File: src/rtl/decode_stage_pkg.sv
// Shared types for the decode stage: opcode set, fetch/decode packets, skid states
// and opcode classification helpers.
package decode_stage_pkg;

  localparam int unsigned IMM_BITS     = 14;
  localparam int unsigned CORE_ID_BITS = 4;

  typedef logic [4:0] reg_idx_t;

  typedef enum logic [7:0] {
    NOP               = 8'h00,
    ADD               = 8'h01,
    SUB               = 8'h02,
    MUL               = 8'h03,
    MOVE              = 8'h04,
    LOAD              = 8'h10,
    STORE             = 8'h11,
    LOAD_RESTORE_PC   = 8'h12,
    JMP_ALWAYS        = 8'h20,
    JMP_EQUAL         = 8'h21,
    JMP_NOT_EQUAL     = 8'h22,
    JMP_GREATER       = 8'h23,
    JMP_GREATER_EQUAL = 8'h24,
    JMP_LOWER         = 8'h25,
    JMP_LOWER_EQUAL   = 8'h26,
    HALT              = 8'h3F
  } Opcode;

  typedef struct packed {
    logic [31:0] exec_mask;
    logic [63:0] pc;
    logic [31:0] insn;
  } FetchToDecodeBusPacket;

  typedef struct packed {
    logic [CORE_ID_BITS-1:0] core_id;
    logic [31:0]             exec_mask;
    logic [63:0]             pc;
    logic [7:0]              opcode;
    reg_idx_t                rd;
    reg_idx_t                rs1;
    reg_idx_t                rs2;
    logic [63:0]             imm;
    logic                    is_branch;
    logic                    is_mem;
    logic                    is_halt;
    logic                    illegal;
  } DecodeToExecPacket;

  typedef enum logic [1:0] {
    ST_EMPTY = 2'd0,
    ST_ONE   = 2'd1,
    ST_FULL  = 2'd2
  } skid_state_e;

  function automatic logic changesControlFlow(input logic [7:0] op);
    case (op)
      JMP_ALWAYS, JMP_EQUAL, JMP_NOT_EQUAL, JMP_GREATER, JMP_GREATER_EQUAL,
      JMP_LOWER, JMP_LOWER_EQUAL, LOAD_RESTORE_PC, HALT: return 1'b1;
      default: return 1'b0;
    endcase
  endfunction

  function automatic logic is_branch_op(input logic [7:0] op);
    return changesControlFlow(op) && (op != HALT);
  endfunction

  function automatic logic is_mem_op(input logic [7:0] op);
    case (op)
      LOAD, STORE, LOAD_RESTORE_PC: return 1'b1;
      default: return 1'b0;
    endcase
  endfunction

  function automatic logic is_valid_op(input logic [7:0] op);
    case (op)
      NOP, ADD, SUB, MUL, MOVE, LOAD, STORE, LOAD_RESTORE_PC,
      JMP_ALWAYS, JMP_EQUAL, JMP_NOT_EQUAL, JMP_GREATER, JMP_GREATER_EQUAL,
      JMP_LOWER, JMP_LOWER_EQUAL, HALT: return 1'b1;
      default: return 1'b0;
    endcase
  endfunction

endpackage

File: src/rtl/decode_stage_insn_decoder.sv
// Combinational instruction splitter/classifier feeding the decode skid buffer.
module insn_decoder
  import decode_stage_pkg::*;
(
  input  logic [CORE_ID_BITS-1:0] core_id,
  input  logic [31:0]             exec_mask,
  input  logic [63:0]             pc,
  input  logic [31:0]             insn,
  output DecodeToExecPacket       dec_pkt
);

  logic op_valid;

  always_comb begin
    dec_pkt           = '0;
    dec_pkt.core_id   = core_id;
    dec_pkt.exec_mask = exec_mask;
    dec_pkt.pc        = pc;
    dec_pkt.opcode    = insn[7:0];
    dec_pkt.rd        = insn[12:8];
    dec_pkt.rs1       = insn[17:13];
    dec_pkt.rs2       = insn[22:18];
    dec_pkt.imm       = {{(64 - IMM_BITS){insn[31]}}, insn[31:18]};
    op_valid          = is_valid_op(insn[7:0]);
    // Unknown opcodes still flow downstream, but with every class flag cleared.
    dec_pkt.is_branch = op_valid && is_branch_op(insn[7:0]);
    dec_pkt.is_mem    = op_valid && is_mem_op(insn[7:0]);
    dec_pkt.is_halt   = op_valid && (insn[7:0] == HALT);
    dec_pkt.illegal   = !op_valid;
  end

endmodule

File: src/rtl/decode_stage.sv
// Decode stage: insn_decoder followed by a two-entry skid buffer with registered
// handshakes. Optional counters are enabled with `define DECODE_STATS_EN.
module decode_stage
  import decode_stage_pkg::*;
#(
  parameter int unsigned CORE_ID = 0
) (
  input  logic                  clk,
  input  logic                  reset_n,
  input  logic                  fetch_valid,
  input  FetchToDecodeBusPacket fetch_pkt,
  output logic                  decode_busy,
  output logic                  exec_valid,
  input  logic                  exec_ready,
  output DecodeToExecPacket     exec_pkt
`ifdef DECODE_STATS_EN
  ,
  output logic [31:0]           stat_decoded,
  output logic [31:0]           stat_stalls,
  output logic [31:0]           stat_illegal
`endif
);

  localparam logic [CORE_ID_BITS-1:0] CORE_ID_TAG = CORE_ID[CORE_ID_BITS-1:0];

  DecodeToExecPacket dec_pkt;
  skid_state_e       state_q, state_d;
  DecodeToExecPacket out_pkt_q, out_pkt_d;
  DecodeToExecPacket skid_pkt_q, skid_pkt_d;
  logic              exec_valid_q, exec_valid_d;
  logic              decode_busy_q, decode_busy_d;
  logic              accept;

  insn_decoder u_insn_decoder (
    .core_id   (CORE_ID_TAG),
    .exec_mask (fetch_pkt.exec_mask),
    .pc        (fetch_pkt.pc),
    .insn      (fetch_pkt.insn),
    .dec_pkt   (dec_pkt)
  );

  always_comb begin
    state_d    = state_q;
    out_pkt_d  = out_pkt_q;
    skid_pkt_d = skid_pkt_q;
    accept     = fetch_valid && !decode_busy_q;
    case (state_q)
      ST_EMPTY: begin
        if (accept) begin
          out_pkt_d = dec_pkt;
          state_d   = ST_ONE;
        end else begin
          state_d = ST_EMPTY;
        end
      end
      // Output register is valid here, so exec_ready alone means a drain.
      ST_ONE: begin
        if (accept && exec_ready) begin
          out_pkt_d = dec_pkt;
          state_d   = ST_ONE;
        end else if (accept) begin
          skid_pkt_d = dec_pkt;
          state_d    = ST_FULL;
        end else if (exec_ready) begin
          state_d = ST_EMPTY;
        end else begin
          state_d = ST_ONE;
        end
      end
      ST_FULL: begin
        if (exec_ready) begin
          out_pkt_d = skid_pkt_q;
          state_d   = ST_ONE;
        end else begin
          state_d = ST_FULL;
        end
      end
      default: begin
        state_d = ST_EMPTY;
      end
    endcase
    // Handshake outputs derive from the next state so they stay purely registered.
    exec_valid_d  = (state_d != ST_EMPTY);
    decode_busy_d = (state_d == ST_FULL);
  end

  always_ff @(posedge clk) begin
    if (!reset_n) begin
      state_q       <= ST_EMPTY;
      out_pkt_q     <= '0;
      skid_pkt_q    <= '0;
      exec_valid_q  <= 1'b0;
      decode_busy_q <= 1'b0;
    end else begin
      state_q       <= state_d;
      out_pkt_q     <= out_pkt_d;
      skid_pkt_q    <= skid_pkt_d;
      exec_valid_q  <= exec_valid_d;
      decode_busy_q <= decode_busy_d;
    end
  end

  assign exec_valid  = exec_valid_q;
  assign decode_busy = decode_busy_q;
  assign exec_pkt    = out_pkt_q;

`ifdef DECODE_STATS_EN
  logic [31:0] decoded_count_q, decoded_count_d;
  logic [31:0] stall_cycles_q, stall_cycles_d;
  logic [31:0] illegal_count_q, illegal_count_d;
  logic        handshake;

  always_comb begin
    handshake       = exec_valid_q && exec_ready;
    decoded_count_d = decoded_count_q;
    stall_cycles_d  = stall_cycles_q;
    illegal_count_d = illegal_count_q;
    if (handshake && (decoded_count_q != 32'hFFFF_FFFF)) begin
      decoded_count_d = decoded_count_q + 32'd1;
    end else begin
      decoded_count_d = decoded_count_q;
    end
    if (exec_valid_q && !exec_ready && (stall_cycles_q != 32'hFFFF_FFFF)) begin
      stall_cycles_d = stall_cycles_q + 32'd1;
    end else begin
      stall_cycles_d = stall_cycles_q;
    end
    if (handshake && out_pkt_q.illegal && (illegal_count_q != 32'hFFFF_FFFF)) begin
      illegal_count_d = illegal_count_q + 32'd1;
    end else begin
      illegal_count_d = illegal_count_q;
    end
  end

  always_ff @(posedge clk) begin
    if (!reset_n) begin
      decoded_count_q <= 32'd0;
      stall_cycles_q  <= 32'd0;
      illegal_count_q <= 32'd0;
    end else begin
      decoded_count_q <= decoded_count_d;
      stall_cycles_q  <= stall_cycles_d;
      illegal_count_q <= illegal_count_d;
    end
  end

  assign stat_decoded = decoded_count_q;
  assign stat_stalls  = stall_cycles_q;
  assign stat_illegal = illegal_count_q;
`endif

endmodule

File: config.mk
export PLATFORM = ihp-sg13g2
export DESIGN_NAME = decode_stage
export DESIGN_NICKNAME = d
export VERILOG_FILES = /design/src/rtl/decode_stage_pkg.sv /design/src/rtl/decode_stage_insn_decoder.sv /design/src/rtl/decode_stage.sv
export SDC_FILE = /design/constraint.sdc
export NUM_CORES = 1
export LEC_CHECK = 0
export BUFFER_PORTS_ARGS = -buffer_cell sg13g2_buf_2
export CORE_ASPECT_RATIO = 1.5
export CORE_MARGIN = 24
export CORE_UTILIZATION = 56
export DETAILED_ROUTE_END_ITERATION = 16
export PLACE_DENSITY = 0.88
export SYNTH_ARGS = -nofsm -noshare
export SYNTH_HDL_FRONTEND = slang
export SYNTH_SLANG_ARGS = --single-unit
File: constraint.sdc
create_clock -name clk -period 3.3 [get_ports clk]
set_clock_uncertainty 0.1 [all_clocks]
set_input_delay 0.33 -clock clk [delete_from_list [all_inputs] [get_ports clk]]
set_output_delay 0.33 -clock clk [all_outputs]
set_load 0.02 [all_outputs]
==> results.md <==
## Run status
* **run status** finished clean

## STA
* **Peak Freq** 0.440 GHz
* **worst hold slack across all endpoints** 140 ps
* **count of pins over their slew limit** 0
* **max-fanout violation count** 0
* **setup repair after global routing missed its margin** no
* **Period Utilization, post-route** 68.8%
* **Final setup violation count** 0
* **slack of the critical path** 1030 ps
* **final critical delay including setup and external delays** 2270 ps
* **Least-Margin Pin Slew** 384 ps
* **Final Hold Vio Count** 0
* **Relative slew margins** 84.7%
* **Total Neg Setup Slack** 0 ps

## CTS
* **post-CTS setup buffer count** 0
* **H-Tree Level Count** 3
* **number of hold-repair buffers added at the cts stage** 0
* **number of gates given a new drive strength after cts** 0
* **CTS Root Cell** buf_8
* **clock latency of the later-clocked register in the worst-skew pair** 310 ps
* **Clock Sinks** 267
* **TritonCTS buffer count** 43
* **largest buffer count on any clock path** 3
* **clock tree from TritonCTS** done
* **clock-pin slew reported for the worst setup and hold paths after clock tree synthesis** 30 ps

## Power
* **maximum VDD drop** 4490 µV
* **leakage power** 1040 nW
* **pwr dens** 277 mW/mm²
* **overall power after layout** 0.00855 W

## GRT
* **number of antenna violations at the first check in global routing** 0
* **grt total ovfl** 0
* **gr usage total** 9.76%
* **number of global-route vias before repair** 10500
* **wire length of the first global-routing pass** 76200 µm
* **maximum number of pins on one net before global-route repair** 9

## Floorplan
* **placeable core region** 0.0436 mm²
* **total die area** 0.0677 mm²
* **effective utilization at floorplan** 57.4%
* **total I/O pin count** 325
* **die width** 221 µm
* **Row Count** 67
* **Well-Tap Cells** 0
* **Vert. Die Dim** 307 µm

## Hold path
* **hold path startpoint** reset_n
* **Worst Hold Path EP** skid_pkt_q[182]
* **depth of the worst hold-timing path** 2
* **path type of the worst min-delay path** in2reg

## Setup path
* **Worst R2R Path Depth** 7
* **R2R Path End** exec_pkt[129]
* **type of the worst setup path** reg2out
* **largest stage delay on the critical path** 210 ps
* **Crit. path cell count** 8
* **CP Max Fanout** 8
* **kind of cell adding the most delay to the critical path** buffers and inverters
* **nature of the critical path startpoint** register
* **Critical Path RT** 2870 ps
* **crit path cell chain** buf_1 -> buf_1 -> buf_1 -> buf_1 -> buf_1 -> buf_1 -> buf_1 -> buf_2
* **crit path buf inv count** 8
* **reg2reg setup slack** 1360 ps
* **Worst R2R Start** decode_busy
* **endpoint class of the critical path** primary output
* **Worst EP arrival** 1840 ps
* **cell at the slowest stage of the critical path** dfrbpq_1
* **cell repeated most along the worst path** buf_1

## Place
* **worst setup slack after placement** 1260 ps
* **Final Wtd Congestion** 0.610
* **post-detailed-placement half-perimeter wirelength** 40400 µm
* **number of buffer cells added on primary ports** 320

## Cells and area
* **antenna cells** 0
* **Area Overhead vs Synth** 23.2%
* **layout cell share with drive strength beyond 1** 20.1%
* **total number of nets in the final design** 2016
* **number of fill cells in the layout** 1881

## Drt
* **number of DRC markers in iteration 0** 621
* **drt via density** 5.35
* **number of iterations in the first detailed-routing pass** 5
* **via count** 10100
* **Routed WL** 50900 µm
* **wire length per cell** 26.9 µm
* **number of design rule violations left after detail routing** 0
* **post-route ant nets** 0

## Synth
* **sequential fraction of the synthesis area** 52.3%
* **most instantiated cells after synthesis** dfrbpq_1 (267), mux2_1 (257), and2_1 (132)
* **post-synthesis instance total** 1264
* **Distinct cells, synth** 33
* **Synth Warn #** 1
* **area share of the leading cell type in the synthesized netlist** 52.3%
* **area leader, netlist** dfrbpq_1
* **most used flip-flop cell after synthesis** dfrbpq_1
* **post-synthesis register bit count** 267
* **mean area per synthesized cell** 19.8 µm²
* **most numerous cell in the Yosys netlist** dfrbpq_1
* **cell area after synthesis** 0.0250 mm²
* **ranking of synthesized cells by area** dfrbpq_1 (52%), mux2_1 (19%), and2_1 (4.8%), nor2b_1 (4.7%), nor3_1 (4.7%)

## Flow run
* **count of maximum capacitance violations** 0

-- cell usage in the layout, fill, tap and decap left out --
| cell type | Yosys | routed |
|---|---|---|
| buf_2 | 16 | 323 |
| a21o_1 | 1 | 1 |
| inv_1 | 7 | 7 |
| nor4_1 | 4 | 4 |
| a221oi_1 | 3 | 3 |
| o21ai_1 | 8 | 8 |
| a22oi_1 | 2 | 2 |
| nor3_1 | 129 | 129 |
| and2_1 | 132 | 132 |
| nor4_2 | 1 | 1 |
| nor2_2 | 1 | 1 |
| buf_4 | 1 | 2 |
| and4_1 | 2 | 2 |
| tielo | 1 | 4 |
| or2_1 | 1 | 1 |
| buf_16 | 11 | 41 |
| buf_1 | 92 | 137 |
| nand2b_2 | 1 | 1 |
| nor2_1 | 131 | 131 |
| a21oi_1 | 7 | 7 |
| mux2_1 | 257 | 257 |
| tiehi | 1 | 267 |
| or4_1 | 1 | 1 |
| and3_1 | 1 | 1 |
| buf_8 | 36 | 9 |
| or3_1 | 2 | 2 |
| dfrbpq_1 | 267 | 267 |
| nand4_1 | 1 | 1 |
| nand3b_1 | 1 | 1 |
| nand2b_1 | 5 | 5 |
| nand2_1 | 8 | 8 |
| a21oi_2 | 2 | 2 |
| nor2b_1 | 131 | 131 |
-- sequential cells by signal, indices dropped and copies added, names as in the netlist --
register,cells
decode_busy,1
exec_pkt,132
exec_valid,1
skid_pkt_q,132
state_q,1
-- routing by layer --
metal,track usage (%),wire length (µm),vias up
Metal5,0,4,-
Metal2,25.0,27300,4529
Metal4,0.278,1550,2
Metal3,14.8,22000,215
Metal1,-,-,5362
-- how the worst max path moves through the flow --
stage | start | slack, ps | to
after floorplan | exec_ready | 2040 | skid_pkt_q[120]
after global placement | exec_ready | 1330 | skid_pkt_q[128]
after detailed placement | exec_ready | 1260 | skid_pkt_q[123]
after CTS | exec_pkt[66] | 1020 | exec_pkt[34]
after global routing | exec_pkt[66] | 810 | exec_pkt[34]
final | exec_pkt[66] | 1030 | exec_pkt[34]
-- report_power, final --
| group | switching (W) | total [W] | internal [W] |
|---|---|---|---|
| Clock | 0.000963 | 0.00296 | 0.00200 |
| Sequential | 0.0000683 | 0.00469 | 0.00462 |
| Combinational | 0.000500 | 0.000905 | 0.000404 |
-- area by class of cell --
type	instances	area [µm²]	share of cell area [%]
Clock buffer	50	2070	6.72
Inverter	7	38.1	0.124
Multi-Input combinational cell	832	9720	31.5
Sequential cell	267	13100	42.4
Tie cell	271	1970	6.38
Timing Repair Buffer	462	3950	12.8
-- kinds of logic after synthesis --
group | synth area share (%)
flip-flops | 52.3
buffers and inverters | 8.84
other | 0.0580
AO/OA/AOI/OAI | 0.971
AND/OR/NAND/NOR | 19.2
multiplexers | 18.6
-- stage by stage --
stage / instances / instance area, µm² / utilization, %
after floorplan: 1533 / 27000 / -
after global placement: 1839 / 28800 / 65.9
after detailed placement: 1839 / 28800 / 65.9
after CTS: 1889 / 30800 / 70.6
after global routing: 1889 / 30800 / 70.6
final: 1889 / 30800 / 70.6
(Power assumes the default switching activity.)
